--- config.mk ---
export PLATFORM = asap7
export DESIGN_NAME = alarm_controller_flat
export DESIGN_NICKNAME = d
export VERILOG_FILES = /design/src/rtl/alarm_controller_if.sv /design/src/rtl/alarm_controller.sv /design/src/flat_wrapper.sv
export SDC_FILE = /design/constraint.sdc
export NUM_CORES = 1
export LEC_CHECK = 0
export ABC_AREA = 1
export BUFFER_PORTS_ARGS = -buffer_cell BUFx3_ASAP7_75t_R
export CORE_UTILIZATION = 63
export CORNER = BC
export DETAILED_ROUTE_END_ITERATION = 10
export PLACE_DENSITY_LB_ADDON = 0.08
export SLEW_MARGIN = 20
export SYNTH_ARGS = -nofsm -noshare
export SYNTH_HDL_FRONTEND = slang
export SYNTH_SLANG_ARGS = --single-unit
--- constraint.sdc ---
# times in ps, capacitances in fF
create_clock -name clk -period 520 [get_ports clk]
set_input_delay 26 -clock clk [delete_from_list [all_inputs] [get_ports clk]]
set_output_delay 26 -clock clk [all_outputs]
set_load 1 [all_outputs]
--- src/rtl/alarm_controller_if.sv ---
// Bundle of time, alarm-setting, control and status signals shared between
// the alarm controller and whatever drives it.
interface alarm_controller_if #(
  parameter int NUM_ALARMS = 3
);
  logic                      tick_1hz;
  logic [5:0]                hour_decimal;
  logic [5:0]                minute_decimal;
  logic [5:0]                second_decimal;
  logic [6*NUM_ALARMS-1:0]   alarm_hour;
  logic [6*NUM_ALARMS-1:0]   alarm_minute;
  logic [6*NUM_ALARMS-1:0]   alarm_second;
  logic [NUM_ALARMS-1:0]     alarm_arm;
  logic                      ack;
  logic                      snooze;
  logic [NUM_ALARMS-1:0]     alarm_en;
  logic [NUM_ALARMS-1:0]     alarm_snoozing;
  logic                      any_ring;

  // Time source / user side: drives time, settings and buttons, observes status.
  modport master (
    output tick_1hz, hour_decimal, minute_decimal, second_decimal,
    output alarm_hour, alarm_minute, alarm_second, alarm_arm, ack, snooze,
    input  alarm_en, alarm_snoozing, any_ring
  );

  // Controller side.
  modport slave (
    input  tick_1hz, hour_decimal, minute_decimal, second_decimal,
    input  alarm_hour, alarm_minute, alarm_second, alarm_arm, ack, snooze,
    output alarm_en, alarm_snoozing, any_ring
  );
endinterface

--- src/rtl/alarm_controller.sv ---
// Multi-channel alarm clock controller. Each channel watches for its alarm
// time, rings for RING_SECS ticks, and can be snoozed up to MAX_SNOOZE times
// for SNOOZE_SECS ticks each. ack / snooze act on all channels at once.
// rst_n is an active-high synchronous reset despite its name.
module alarm_controller #(
  parameter int NUM_ALARMS  = 3,
  parameter int RING_SECS   = 10,
  parameter int SNOOZE_SECS = 300,
  parameter int MAX_SNOOZE  = 3
) (
  input  logic          clk,
  input  logic          rst_n,
  alarm_controller_if.slave bus
);

  localparam int RING_W = $clog2(RING_SECS + 1);
  localparam int SNZ_W  = $clog2(SNOOZE_SECS + 1);
  localparam int CNT_W  = (MAX_SNOOZE > 0) ? $clog2(MAX_SNOOZE + 1) : 1;

  localparam logic [RING_W-1:0] RING_LOAD = RING_W'(RING_SECS);
  localparam logic [SNZ_W-1:0]  SNZ_LOAD  = SNZ_W'(SNOOZE_SECS);
  localparam logic [CNT_W-1:0]  CNT_MAX   = CNT_W'(MAX_SNOOZE);

  typedef enum logic [1:0] {
    IDLE   = 2'd0,
    RING   = 2'd1,
    SNOOZE = 2'd2
  } state_t;

  logic [NUM_ALARMS-1:0] en_n;
  logic [NUM_ALARMS-1:0] snz_n;
  logic                  post_rst;

  // Low for the first cycle after reset so a match already present at release
  // only loads match_q and cannot look like a fresh rising edge.
  always_ff @(posedge clk) begin
    if (rst_n) post_rst <= 1'b0;
    else       post_rst <= 1'b1;
  end

  for (genvar i = 0; i < NUM_ALARMS; i++) begin : g_ch
    state_t            state, state_n;
    logic [RING_W-1:0] ring_cnt, ring_cnt_n;
    logic [SNZ_W-1:0]  snz_cnt, snz_cnt_n;
    logic [CNT_W-1:0]  snz_num, snz_num_n;
    logic              match, match_q, trigger;

    assign match   = bus.alarm_arm[i]
                   && (bus.hour_decimal   == bus.alarm_hour[6*i +: 6])
                   && (bus.minute_decimal == bus.alarm_minute[6*i +: 6])
                   && (bus.second_decimal == bus.alarm_second[6*i +: 6]);
    assign trigger = match && !match_q && post_rst;

    // Channel state, counters and match history.
    always_ff @(posedge clk) begin
      if (rst_n) begin
        state    <= IDLE;
        ring_cnt <= '0;
        snz_cnt  <= '0;
        snz_num  <= '0;
        match_q  <= 1'b0;
      end else begin
        state    <= state_n;
        ring_cnt <= ring_cnt_n;
        snz_cnt  <= snz_cnt_n;
        snz_num  <= snz_num_n;
        match_q  <= match;
      end
    end

    // Next state: ack beats snooze, either beats a coincident tick; disarm beats all.
    always_comb begin
      state_n    = state;
      ring_cnt_n = ring_cnt;
      snz_cnt_n  = snz_cnt;
      snz_num_n  = snz_num;
      if (!bus.alarm_arm[i]) begin
        state_n    = IDLE;
        ring_cnt_n = '0;
        snz_cnt_n  = '0;
        snz_num_n  = '0;
      end else begin
        case (state)
          IDLE: begin
            if (trigger) begin
              state_n    = RING;
              ring_cnt_n = RING_LOAD;
            end
          end
          RING: begin
            if (bus.ack || (bus.snooze && (snz_num >= CNT_MAX))) begin
              state_n    = IDLE;
              ring_cnt_n = '0;
              snz_num_n  = '0;
            end else if (bus.snooze) begin
              state_n    = SNOOZE;
              ring_cnt_n = '0;
              snz_cnt_n  = SNZ_LOAD;
              snz_num_n  = snz_num + CNT_W'(1);
            end else if (bus.tick_1hz) begin
              if (ring_cnt <= RING_W'(1)) begin
                state_n    = IDLE;
                ring_cnt_n = '0;
                snz_num_n  = '0;
              end else begin
                ring_cnt_n = ring_cnt - RING_W'(1);
              end
            end
          end
          SNOOZE: begin
            if (bus.ack) begin
              state_n   = IDLE;
              snz_cnt_n = '0;
              snz_num_n = '0;
            end else if (bus.tick_1hz) begin
              if (snz_cnt <= SNZ_W'(1)) begin
                state_n    = RING;
                snz_cnt_n  = '0;
                ring_cnt_n = RING_LOAD;
              end else begin
                snz_cnt_n = snz_cnt - SNZ_W'(1);
              end
            end
          end
          default: begin
            state_n    = IDLE;
            ring_cnt_n = '0;
            snz_cnt_n  = '0;
            snz_num_n  = '0;
          end
        endcase
      end
    end

    assign en_n[i]  = (state_n == RING);
    assign snz_n[i] = (state_n == SNOOZE);
  end

  // Registered status outputs, aligned with the channel state registers.
  always_ff @(posedge clk) begin
    if (rst_n) begin
      bus.alarm_en       <= '0;
      bus.alarm_snoozing <= '0;
      bus.any_ring       <= 1'b0;
    end else begin
      bus.alarm_en       <= en_n;
      bus.alarm_snoozing <= snz_n;
      bus.any_ring       <= |en_n;
    end
  end

endmodule

--- src/flat_wrapper.sv ---
// flat-port wrapper written by rule: the top's interface ports become plain ports
module alarm_controller_flat 
#(
  parameter int NUM_ALARMS  = 3,
  parameter int RING_SECS   = 10,
  parameter int SNOOZE_SECS = 300,
  parameter int MAX_SNOOZE  = 3
)
  (clk, rst_n, bus_tick_1hz, bus_hour_decimal, bus_minute_decimal, bus_second_decimal, bus_alarm_hour, bus_alarm_minute, bus_alarm_second, bus_alarm_arm, bus_ack, bus_snooze, bus_alarm_en, bus_alarm_snoozing, bus_any_ring);
  alarm_controller_if #(.NUM_ALARMS(NUM_ALARMS)) bus_i ();
  input  logic clk;
  input  logic rst_n;
  input wire logic [$bits(bus_i.tick_1hz)-1:0] bus_tick_1hz;
  input wire logic [$bits(bus_i.hour_decimal)-1:0] bus_hour_decimal;
  input wire logic [$bits(bus_i.minute_decimal)-1:0] bus_minute_decimal;
  input wire logic [$bits(bus_i.second_decimal)-1:0] bus_second_decimal;
  input wire logic [$bits(bus_i.alarm_hour)-1:0] bus_alarm_hour;
  input wire logic [$bits(bus_i.alarm_minute)-1:0] bus_alarm_minute;
  input wire logic [$bits(bus_i.alarm_second)-1:0] bus_alarm_second;
  input wire logic [$bits(bus_i.alarm_arm)-1:0] bus_alarm_arm;
  input wire logic [$bits(bus_i.ack)-1:0] bus_ack;
  input wire logic [$bits(bus_i.snooze)-1:0] bus_snooze;
  output wire logic [$bits(bus_i.alarm_en)-1:0] bus_alarm_en;
  output wire logic [$bits(bus_i.alarm_snoozing)-1:0] bus_alarm_snoozing;
  output wire logic [$bits(bus_i.any_ring)-1:0] bus_any_ring;
  assign bus_i.tick_1hz = bus_tick_1hz;
  assign bus_i.hour_decimal = bus_hour_decimal;
  assign bus_i.minute_decimal = bus_minute_decimal;
  assign bus_i.second_decimal = bus_second_decimal;
  assign bus_i.alarm_hour = bus_alarm_hour;
  assign bus_i.alarm_minute = bus_alarm_minute;
  assign bus_i.alarm_second = bus_alarm_second;
  assign bus_i.alarm_arm = bus_alarm_arm;
  assign bus_i.ack = bus_ack;
  assign bus_i.snooze = bus_snooze;
  assign bus_alarm_en = bus_i.alarm_en;
  assign bus_alarm_snoozing = bus_i.alarm_snoozing;
  assign bus_any_ring = bus_i.any_ring;
  alarm_controller #(.NUM_ALARMS(NUM_ALARMS), .RING_SECS(RING_SECS), .SNOOZE_SECS(SNOOZE_SECS), .MAX_SNOOZE(MAX_SNOOZE)) u_core (.clk(clk), .rst_n(rst_n), .bus(bus_i));
endmodule
## Yosys cells after proc, flatten, opt, wreduce, memory -nomap -nowiden

Index checks and enable logic that the tools add are counted.

- Add/subtract/negate cells: 9
- $lt $le $gt $ge: 9
- Eq/ne operators: 51
- Multiplexer cells: 90
- Bitwise logic cells: 6
- Reductions and logical operators: 40

Operators by type and width:

| cell | count |
|---|---|
| two-way mux 9 bit | 13 |
| two-way mux 4 bit | 24 |
| one-hot mux 9 bit (3 select lines) | 3 |
| two-way mux 2 bit | 40 |
| equality test 6 bit | 9 |
| one-hot mux 2 bit (3 select lines) | 6 |
| one-hot mux 4 bit (3 select lines) | 3 |
| != test 2 bit, second input constant | 15 |
| less-or-equal comparator 9 x 1 -> 1 bit, second input constant | 3 |
| subtractor 9 x 1 -> 9 bit, second input constant | 3 |
| AND reduction 4 bit | 6 |
| logical AND 1 bit | 18 |
| AND reduction 5 bit | 3 |
| equality test 2 x 1 -> 1 bit, second input constant | 6 |
| equality test 2 bit, second input constant | 6 |
| less-or-equal comparator 4 x 1 -> 1 bit, second input constant | 3 |
| != test 2 x 1 -> 1 bit, second input constant | 6 |
| != test 4 x 2 -> 1 bit, second input constant | 3 |
| != test 4 x 3 -> 1 bit, second input constant | 3 |
| subtractor 4 x 1 -> 4 bit, second input constant | 3 |
| != test 3 bit, second input constant | 3 |
| adder 2 x 1 -> 2 bit, second input constant | 3 |
| greater-or-equal comparator 2 bit, second input constant | 3 |
| zero test 2 bit | 3 |
| other kinds (6) | 17 |

- Flip-flop bits (word level): 62
- Word-level logic and storage cells: 224

## Logic depth before layout (Yosys ltp)

Gate-level depths: netlist (run 1).

- Depth after elaboration: 11
- Depth in mapped cells: 11

## Worst setup path after synthesis (run 1)

OpenSTA, ideal clock, no wires.

- Path kind: register to register
- Start: register u_core.g_ch[0].snz_cnt[2]
- End: register u_core.g_ch[0].ring_cnt[0]
- Arrival: 174.5 ps
- Path slack: 331.3 ps
- Stages on the path, launching flop included: 9
- Buffers on the path: 1
- Period minus slack after synthesis: 188.7 ps
- Path through: DFFHQNx1 -> AND4x2 -> NAND2x2 -> OA21x2 -> AO21x1 -> BUFx6f -> AOI21x1 -> NAND2x1 -> AOI21x1

- Longest elaborated chain between the ends: 3

RTL lines:

| what | RTL line | text |
|---|---|---|
| start, declared | alarm_controller.sv:44 | `logic [SNZ_W-1:0] snz_cnt, snz_cnt_n;` |
| start signal, assigned | alarm_controller.sv:65 | `snz_cnt <= snz_cnt_n;` |
| less-or-equal comparator 9 x 1 -> 1 bit | alarm_controller.sv:116 | `if (snz_cnt <= SNZ_W'(1)) begin` |
| != test 2 x 1 -> 1 bit (no line) | - |  |
| AND reduction 5 bit (no line) | - |  |
| end signal, assigned | alarm_controller.sv:64 | `ring_cnt <= ring_cnt_n;` |
| end, declared | alarm_controller.sv:43 | `logic [RING_W-1:0] ring_cnt, ring_cnt_n;` |

No other way between the ends.
A chain may end at the register's enable or synchronous reset.

## Worst setup path after layout (run 1)

- Start: register u_core.g_ch[2].state[0]
- End: register u_core.g_ch[2].snz_cnt[5]

- Longest elaborated chain between the ends: 3
- Elaborated cells between the ends (all ways): 9

RTL lines:

| what | RTL line | text |
|---|---|---|
| start, declared | alarm_controller.sv:42 | `state_t state, state_n;` |
| start signal, assigned | alarm_controller.sv:63 | `state <= state_n;` |
| equality test 2 bit, or another cell as far along | alarm_controller.sv:83 | `case (state)` |
| != test 3 bit (no line), or another cell as far along | - |  |
| AND reduction 4 bit (no line) | - |  |
| end signal, assigned | alarm_controller.sv:65 |  |
| end, declared | alarm_controller.sv:44 |  |

Parallel ways exist; a longest one is shown, timed or not.

==> results of run 1 <==
-- worst min-delay path by stage --
| stage | start | endpoint | slack [ps] | cells past startpoint |
|---|---|---|---|---|
| after floorplan | rst_n | u_core.post_rst | 24 | 1 |
| after global placement | u_core.g_ch[2].snz_num[1] | u_core.g_ch[2].snz_num[1] | 41 | 1 |
| after global routing | rst_n | u_core.post_rst | 8 | 4 |
| final | rst_n | u_core.post_rst | 11 | 4 |
| after detailed placement | rst_n | u_core.post_rst | 41 | 2 |
| after CTS | bus_alarm_arm[1] | u_core.g_ch[1].snz_cnt[2] | 9 | 3 |
-- metal layers --
metal	share of wire (%)	track usage (%)	vias to the layer above	routed length, um
M3	49	22.27	237	643
M4	9.8	4.110	44	128
M7	0	0	-	0
M5	3.9	2.653	0	51
M6	0	0	0	0
M1	-	-	2104	-
M2	37	23.49	2685	480
-- per-stage QoR --
| step | setup WS, ps | power (mW) |
|---|---|---|
| 3_3_place_gp | 304.1 | 0.2483 |
| 2_1_floorplan | 331.3 | 0.2207 |
| 6_report | 300.6 | 0.3324 |
| 3_5_place_dp | 300.5 | 0.2489 |
| 4_1_cts | 301.0 | 0.3331 |
| 5_1_grt | 291.8 | 0.3412 |
-- what timing repair did --
item                                    in CTS  in global routing
hold buffers                                 2                  0
endpoints found under the setup margin       0                  0
setup buffers                                0                  0
hold endpoints to repair                     2                  0
-- worst max-delay path, cell delays in order (launching register included) --
cell and delay [ps]:
DFFHQNx1 62, AND2x2 27, AO221x1 24, NOR2x1 33, INVx1 17, NOR2x1 16
OA21x2 18, OA21x2 15
-- placed cells by master (no fill, tap or decap), drive strengths merged --
master  netlist  routed
AOI22        10      10
OA211         5       5
AO221         2       2
AOI21        36      36
XNOR2        17      17
NOR2         64      64
INV          97      99
OA21         23      23
OR4           4       4
BUF          12      94
AO22          2       2
XOR2         21      21
OR5           2       2
AOI221        3       3
NOR3          5       5
OAI22         8       8
AO32          2       2
NAND3        10      10
OR2           3       3
AND4          4       4
AND3         25      25
AO21         37      37
NAND2        77      77
AND2         38      38
DFFHQN       56      56
OAI21        31      31
AOI211        2       2
-- area by class of cell --
type	instances	area, um^2	share of cell area [%]
Sequential cell	56	16.33	20.81
Clock inverter	2	0.2187	0.2788
Inverter	97	4.695	5.984
Timing Repair Buffer	88	7.669	9.775
Multi-Input combinational cell	431	46.73	59.56
Tap cell	76	2.216	2.825
Clock buffer	6	0.5978	0.7619
-- report_power, final --
part / internal [mW] / switching [mW] / leakage, nW
sequential: 0.162 / 0.000200 / 9.23
combinational: 0.0404 / 0.0407 / 43.0
clock: 0.0306 / 0.0588 / 0.625
total: 0.233 / 0.0997 / 52.9
-- flip-flops by register name (all words and copies together), names as in the netlist --
name                       flops
u_core.bus.alarm_en            1
u_core.bus.alarm_snoozing      3
u_core.g_ch.ring_cnt          12
u_core.g_ch.match_q            3
u_core.g_ch.snz_cnt           27
u_core.g_ch.snz_num            6
u_core.bus.any_ring            1
u_core.post_rst                1
u_core.g_ch.state              2
-- cell families (layout without fill, tap and decap cells) --
| logic type | count (synthesis) | in the layout |
|---|---|---|
| DFF | 56 | 56 |
| AOI/OAI and AO/OA | 161 | 161 |
| and+or+nand+nor | 232 | 232 |
| xor gates and xnor gates | 38 | 38 |
| buffers and inverters | 109 | 193 |
==> impl_metrics.py, run 1 <==
metrics = {
    "logic_synthesis": {
        "synth_comb_area_leader": "simple AND/OR/NAND/NOR gates",
        "synth_top_area_share_pct": 23.62,
        "syn_nets": 676,
        "synth_top_cell_by_area": "DFFHQNx1",
        "synth_compound_area_share_pct": 26.60,
        "syn_area_per_cell_um2": 0.1160,
        "ys_ff_latch": 56,
        "synth_cells": 596,
        "ys_top_cells_by_count": "78 x INVx1, 75 x NAND2x1, 61 x NOR2x1",
        "yosysSeqAreaShare_pct": 23.62,
        "synth_area_um2": 69.12,
        "yosys.cell_count.top_type": "INVx1",
        "synthTopCellsByArea": "DFFHQNx1 24%, NAND2x1 9.5%, NOR2x1 7.7%, AOI21x1 6.1%, OAI21x1 5.2%",
        "async_reset_ff_share_pct": 0,
        "ys_types": 45,
        "synth_fa_ha_area_share_pct": 0,
        "synthSimpleGateAreaFrac_pct": 32.15,
        "synth-xor-area-share_pct": 8.859,
        "synthFlopType": "DFFHQNx1",
        "ys_warn_count": 1,
    },
    "placement": {
        "dpl_cell_area_um2": 77.49,
        "dp.cells": 746,
        "hpwlAfterDp_um": 1124,
        "gp_congestion": 0.5392,
        "numPortBuffers": 86,
    },
    "route": {
        "ant_nets": 0,
        "vias": 5070,
        "drt-pass1-iter-count": 3,
        "drc_errors": 0,
        "wl_per_cell_um": 1.725,
        "wirelength_um": 1304,
        "viasPerCell": 6.706,
        "drtIter0Drc": 86,
    },
    "timing": {
        "tightest_slew_ps": 83.30,
        "setup_viol": 0,
        "finalHoldWorstSlack_ps": 10.65,
        "slew_violations": 0,
        "tns_ps": 0,
        "finClkSkew_ps": 5.742,
        "finalCritPeriodShare_pct": 42.19,
        "fin_crit_ps": 219.4,
        "hold_viol_final": 0,
        "slew_headroom_pct": 73.97,
        "max_freq_ghz": 4.559,
        "rsz0062_at_grt": "no",
    },
    "layout": {
        "utilization_pct": 73.37,
        "fillers": 560,
        "postLayoutCellArea_um2": 78.46,
        "fin_nets": 759,
        "drive_gt1_share_pct": 34.26,
        "diodes": 0,
        "syn2layout_area_growth_pct": 13.50,
        "finalNonFillerCells": 756,
    },
    "setup_path": {
        "cp-start-kind": "flip-flop",
        "r2r_start": "u_core.g_ch[2].state[0]",
        "arrival_ps": 262,
        "startpoint": "u_core.g_ch[2].state[0]",
        "rr_worst_depth": 7,
        "crit_path_end": "u_core.g_ch[2].snz_cnt[5]",
        "timing.rr.end": "u_core.g_ch[2].snz_cnt[5]",
        "worstPathRequired_ps": 563,
        "path_max_fanout": 11,
        "r2r_slack_ps": 301,
        "crit_type": "reg -> reg",
        "worstSetupEndpointType": "flip-flop",
    },
    "power_and_ir_drop": {
        "peakVddDrop_uv": 2859,
        "power_density_nw_per_um2": 4237,
        "leakagePower_nw": 52.85,
    },
    "hold_path": {
        "min_path_type": "in -> reg",
    },
    "floorplanning": {
        "die_w_um": 12.47,
        "dieArea_um2": 155.6,
        "die_height_um": 12.47,
        "rows": 38,
        "initial_core_util_pct": 64.64,
        "ios": 87,
        "coreArea_um2": 106.9,
    },
    "grt": {
        "grt_pass1_wl_um": 2184,
        "grt_overflow": 0,
        "grt_usage_pct": 10.80,
        "grt_pass1_vias": 5062,
        "grt_max_degree": 19,
    },
    "clocking": {
        "htreeDepth": 2,
        "clkTransAtPathRegs_ps": 42,
        "clock_path_buffers": 2,
        "cts-root-buf": "BUFx2",
        "post_cts_resized": 0,
        "clock_latency_ps": 48,
        "cts_tree": "done",
        "cts_made_buffers": 5,
        "cts.sinks": 56,
    },
    "status": {
        "status": "complete, no violations",
    },
    "run": {
        "max-cap-violations": 0,
    },
}
Note: power is estimated with default switching activity, not from simulation.
==> run 2: changes to the inputs <==
CORE_UTILIZATION = 52   (was 63)
clock period = 200 ps   (was 520 ps; I/O delays follow)
==> impl_metrics.py, run 2 (synthesis gave the netlist of run 1 again) <==
metrics = {
    "status": {
        "status": "complete, no violations",
    },
    "placement": {
        "gp_congestion": 0.5667,
        "pre_cts_ws_ps": 5.862,
        "numPortBuffers": 86,
        "hpwlAfterDp_um": 1192,
    },
    "timing": {
        "fin_crit_ps": 189.9,
        "tightest_slew_ps": 81.47,
        "rsz0062_at_grt": "no",
        "slew_headroom_pct": 74.54,
        "hold_viol_final": 0,
        "finalCritPeriodShare_pct": 94.97,
        "max_freq_ghz": 5.265,
        "worst_slack_ps": 10.06,
        "setup_viol": 0,
        "tns_ps": 0,
        "slew_violations": 0,
        "finClkSkew_ps": 4.092,
    },
    "clocking": {
        "cts-root-buf": "BUFx4",
        "htreeDepth": 2,
        "clock_path_buffers": 2,
        "cts_tree": "done",
        "cts_made_buffers": 5,
        "clkTransAtPathRegs_ps": 25,
        "clock_latency_ps": 47,
        "post_cts_resized": 0,
        "cts.sinks": 56,
    },
    "setup_path": {
        "worstPathRequired_ps": 240,
        "critPathSlowestCell": "DFFHQNx1",
        "arrival_ps": 230,
        "path_delay_family": "simple AND/OR/NAND/NOR gates",
        "worstSetupEndpointType": "flip-flop",
        "slowest_delay_ps": 55,
        "crit_type": "reg -> reg",
        "cp.buffers_inverters": 1,
        "cp-start-kind": "flip-flop",
        "crit_path_cell_trace": "AND2x2 -> AO221x1 -> NOR2x1 -> BUFx6f -> NAND3x1 -> XOR2x2 -> AND2x2",
        "path_max_fanout": 8,
        "crit_top_cell": "AND2x2",
    },
    "route": {
        "ant_nets": 0,
        "drtIter0Drc": 56,
        "drt-pass1-iter-count": 3,
        "drc_errors": 0,
        "wl_per_cell_um": 1.745,
        "wirelength_um": 1384,
        "viasPerCell": 6.526,
        "vias": 5175,
    },
    "layout": {
        "multi_input_area_um2": 46.73,
        "layout_common_cells": "111 x BUFx3, 78 x INVx1, 75 x NAND2x1, 61 x NOR2x1, 56 x DFFHQNx1",
        "top_register": "u_core.g_ch.snz_cnt",
        "syn2layout_area_growth_pct": 18.10,
        "top_regs": "u_core.g_ch.snz_cnt x27, u_core.g_ch.ring_cnt x12, u_core.g_ch.snz_num x6",
        "largest_reg_flops": 27,
        "seqCellArea_um2": 16.33,
        "utilization_pct": 62.59,
        "final_common_cell": "BUFx3",
        "fillers": 748,
        "diodes": 0,
        "fin_nets": 788,
        "drive_gt1_share_pct": 36.95,
    },
    "power_and_ir_drop": {
        "leakagePower_nw": 57.18,
        "power_density_nw_per_um2": 11240,
        "peakVddDrop_uv": 4498,
    },
    "grt": {
        "grt_max_degree": 17,
        "grt_overflow": 0,
        "grt_pass1_wl_um": 2293,
        "grt_pass1_vias": 5291,
        "grt_usage_pct": 9.709,
    },
    "run": {
        "max-cap-violations": 0,
    },
    "floorplanning": {
        "ios": 87,
        "initial_core_util_pct": 53.00,
        "die_height_um": 13.53,
        "dieArea_um2": 183.0,
        "rows": 42,
        "die_w_um": 13.53,
        "coreArea_um2": 130.4,
    },
    "hold_path": {
        "min_path_type": "in -> reg",
    },
}
[run 2: timing repair]
| action | CTS | global route |
|---|---|---|
| setup buffers | 0 | 0 |
| hold endpoints to repair | 13 | 0 |
| hold buffers | 4 | 0 |
[run 2: power breakdown]
part / leakage [nW] / internal, mW / switching [mW]
combinational: 47.0 / 0.107 / 0.107
clock: 0.968 / 0.145 / 0.140
sequential: 9.23 / 0.419 / 0.000537
[run 2: metrics by stage]
stage / power [mW] / std cells / instance area [um^2] / hold WS (ps)
floorplan: 0.5737 / 596 / 69.12 / 8.455
global placement: 0.6477 / 781 / 80.20 / 26.06
detailed placement: 0.6489 / 781 / 80.20 / 25.42
CTS: 0.9223 / 793 / 81.63 / 0.8355
global route: 0.9401 / 793 / 81.63 / 1.325
finish: 0.9177 / 793 / 81.63 / 1.349
[run 2: worst paths after layout]
path	start	endpoint	slack [ps]	cells past startpoint
setup / recovery	u_core.g_ch[2].state[0]	u_core.g_ch[2].snz_cnt[4]	10	7
hold / removal	bus_alarm_arm[0]	u_core.bus.alarm_snoozing[0]	1	4
setup reg to reg	u_core.g_ch[2].state[0]	u_core.g_ch[2].snz_cnt[4]	10	7
hold reg to reg	u_core.g_ch[0].snz_num[1]	u_core.g_ch[0].snz_num[1]	43	1
[run 2: tightest hold or removal path: cells and delay by family]
family          cells  cell delay [ps]
compound gates      1               17
simple gates        1               17
buf+inv             2               17
[run 2: metal layers]
layer	vias to the layer above	GRT usage, %	wire length (um)
M1	2161	-	-
M2	2749	20.27	538
M3	213	20.28	684
M4	52	3.754	109
M5	0	2.839	51
M6	0	0	0
M7	-	0	0
[run 2: layout make-up]
type | instances | area share [%]
Sequential cell | 56 | 20.00
Inverter | 97 | 5.751
Timing Repair Buffer | 117 | 12.61
Clock buffer | 8 | 1.393
Multi-Input combinational cell | 431 | 57.24
Tap cell | 84 | 3.001
==> run 3: changes to the inputs <==
PLACE_DENSITY = 0.87   (was default)
PLACE_DENSITY_LB_ADDON = default   (was 0.08)
==> impl_metrics.py, run 3 (synthesis gave the netlist of run 1 again) <==
metrics = {
    "route": {
        "wl_per_cell_um": 1.720,
        "drtIter0Drc": 68,
        "wl_m2_um": 469,
        "wirelength_um": 1362,
        "drt-pass1-iter-count": 4,
        "viasPerCell": 6.543,
        "routed-wl-m3_um": 702,
        "drc_errors": 0,
        "vias": 5182,
        "route.m4.wl_um": 164,
        "ant_nets": 0,
    },
    "setup_path": {
        "crit_type": "reg -> reg",
        "worstPathRequired_ps": 240,
        "path_max_fanout": 8,
        "worstSetupEndpointType": "flip-flop",
        "r2r_slack_ps": 6,
        "cp-start-kind": "flip-flop",
        "arrival_ps": 234,
    },
    "run": {
        "max-cap-violations": 0,
    },
    "layout": {
        "drive_gt1_share_pct": 37.15,
        "diodes": 0,
        "final_common_cell": "BUFx3",
        "postLayoutCellArea_um2": 81.88,
        "top_register": "u_core.g_ch.snz_cnt",
        "layout_common_cells": "111 x BUFx3, 78 x INVx1, 75 x NAND2x1, 61 x NOR2x1, 54 x DFFHQNx1",
        "syn2layout_area_growth_pct": 18.46,
        "top_regs": "u_core.g_ch.snz_cnt x27, u_core.g_ch.ring_cnt x12, u_core.g_ch.snz_num x6",
        "fillers": 673,
        "largest_reg_flops": 27,
        "fin_nets": 787,
    },
    "hold_path": {
        "min_path_type": "in -> reg",
    },
    "placement": {
        "gp_congestion": 0.5789,
        "numPortBuffers": 86,
        "dpl_cell_area_um2": 79.88,
        "hpwlAfterDp_um": 1199,
    },
    "timing": {
        "slew_violations": 0,
        "hold_viol_final": 0,
        "setup_viol": 0,
        "rsz0062_at_grt": "no",
        "max_freq_ghz": 5.167,
        "fin_crit_ps": 193.5,
        "finalCritPeriodShare_pct": 96.77,
        "slew_headroom_pct": 74.86,
        "finClkSkew_ps": 3.639,
        "tightest_slew_ps": 80.45,
    },
    "clocking": {
        "cts-root-buf": "BUFx4",
        "clkTransAtPathRegs_ps": 24,
        "cts_made_buffers": 5,
        "cts.sinks": 56,
        "clock_path_buffers": 2,
        "cts_tree": "done",
        "htreeDepth": 2,
        "clock_latency_ps": 46,
    },
    "floorplanning": {
        "ios": 87,
        "dieArea_um2": 183.0,
        "initial_core_util_pct": 53.00,
        "rows": 42,
        "die_height_um": 13.53,
        "coreArea_um2": 130.4,
        "die_w_um": 13.53,
    },
    "power_and_ir_drop": {
        "power_uw": 979.8,
        "peakVddDrop_uv": 6440,
        "leakagePower_nw": 57.32,
        "power_density_nw_per_um2": 11970,
    },
    "grt": {
        "grt_pass1_vias": 5247,
        "grt_pass1_wl_um": 2276,
        "grt_overflow": 0,
        "grt_usage_pct": 9.460,
        "grt_max_degree": 18,
    },
    "status": {
        "status": "complete, no violations",
    },
}
run 3: cell count changes in the layout (fill, tap and decap cells not counted):
cell      previous run  this run
BUFx6f               2         1
DFFHQNx1            56        54
DFFHQNx2             0         2
BUFx24               1         2
BUFx2                5         4
run 3: critical path: stages, from the launching register on:
cell and delay [ps]:
DFFHQNx1 55, AND2x2 27, AO221x1 24, NOR2x1 16, BUFx6f 19, NAND3x1 8
XOR2x2 24, AND2x2 14
run 3: worst paths after layout:
check / start / endpoint / cells after the start
setup / recovery: u_core.bus.alarm_snoozing[2] / u_core.g_ch[2].snz_cnt[4] / 7
hold / removal: bus_tick_1hz / u_core.g_ch[1].snz_num[1] / 4
setup reg to reg: u_core.bus.alarm_snoozing[2] / u_core.g_ch[2].snz_cnt[4] / 7
hold reg to reg: u_core.g_ch[0].snz_num[1] / u_core.g_ch[0].snz_num[1] / 1
run 3: through the flow:
| step | hold slack [ps] | TNS [ps] | instances | setup WS, ps | util [%] |
|---|---|---|---|---|---|
| 2_1_floorplan | 8.455 | 0 | 596 | 11.28 | - |
| 3_3_place_gp | 24.85 | 0 | 778 | 2.184 | 61.25 |
| 3_5_place_dp | 25.16 | -0.1726 | 778 | -0.1726 | 61.25 |
| 4_1_cts | 2.853 | 0 | 790 | 2.073 | 62.62 |
| 5_1_grt | 3.058 | 0 | 792 | 0.4961 | 62.78 |
| 6_report | 4.545 | 0 | 792 | 6.458 | 62.78 |
run 3: repair_timing:
| action | CTS | global route |
|---|---|---|
| setup buffers | 0 | 2 |
| gates resized for setup | 0 | 2 |
| hold endpoints to repair | 10 | 0 |
| setup endpoints to repair | 0 | 7 |
| hold buffers | 4 | 0 |
run 3: layout make-up:
class / count / area [um^2] / share of cell area (%)
repair buffers: 116 / 10.15 / 12.39
multi-input cells: 431 / 46.73 / 57.07
flip-flops and latches: 56 / 16.36 / 19.98
well taps: 84 / 2.449 / 2.991
inverters: 97 / 4.695 / 5.734
clock buffers: 8 / 1.502 / 1.834
run 3: power breakdown:
| part | switching (mW) | internal, mW | total (mW) | leakage, nW |
|---|---|---|---|---|
| Sequential | 0.000554 | 0.419 | 0.419 | 9.32 |
| Combinational | 0.107 | 0.107 | 0.214 | 46.6 |
| Clock | 0.142 | 0.205 | 0.347 | 1.38 |
| Total | 0.249 | 0.730 | 0.980 | 57.3 |
run 3: routing by layer:
metal  global-route usage [%]  vias to the layer above
M1                          -                     2161
M3                      20.55                      280
M7                          0                        -
M4                      4.725                       31
M5                      1.801                        2
M2                      18.68                     2708
M6                          0                        0
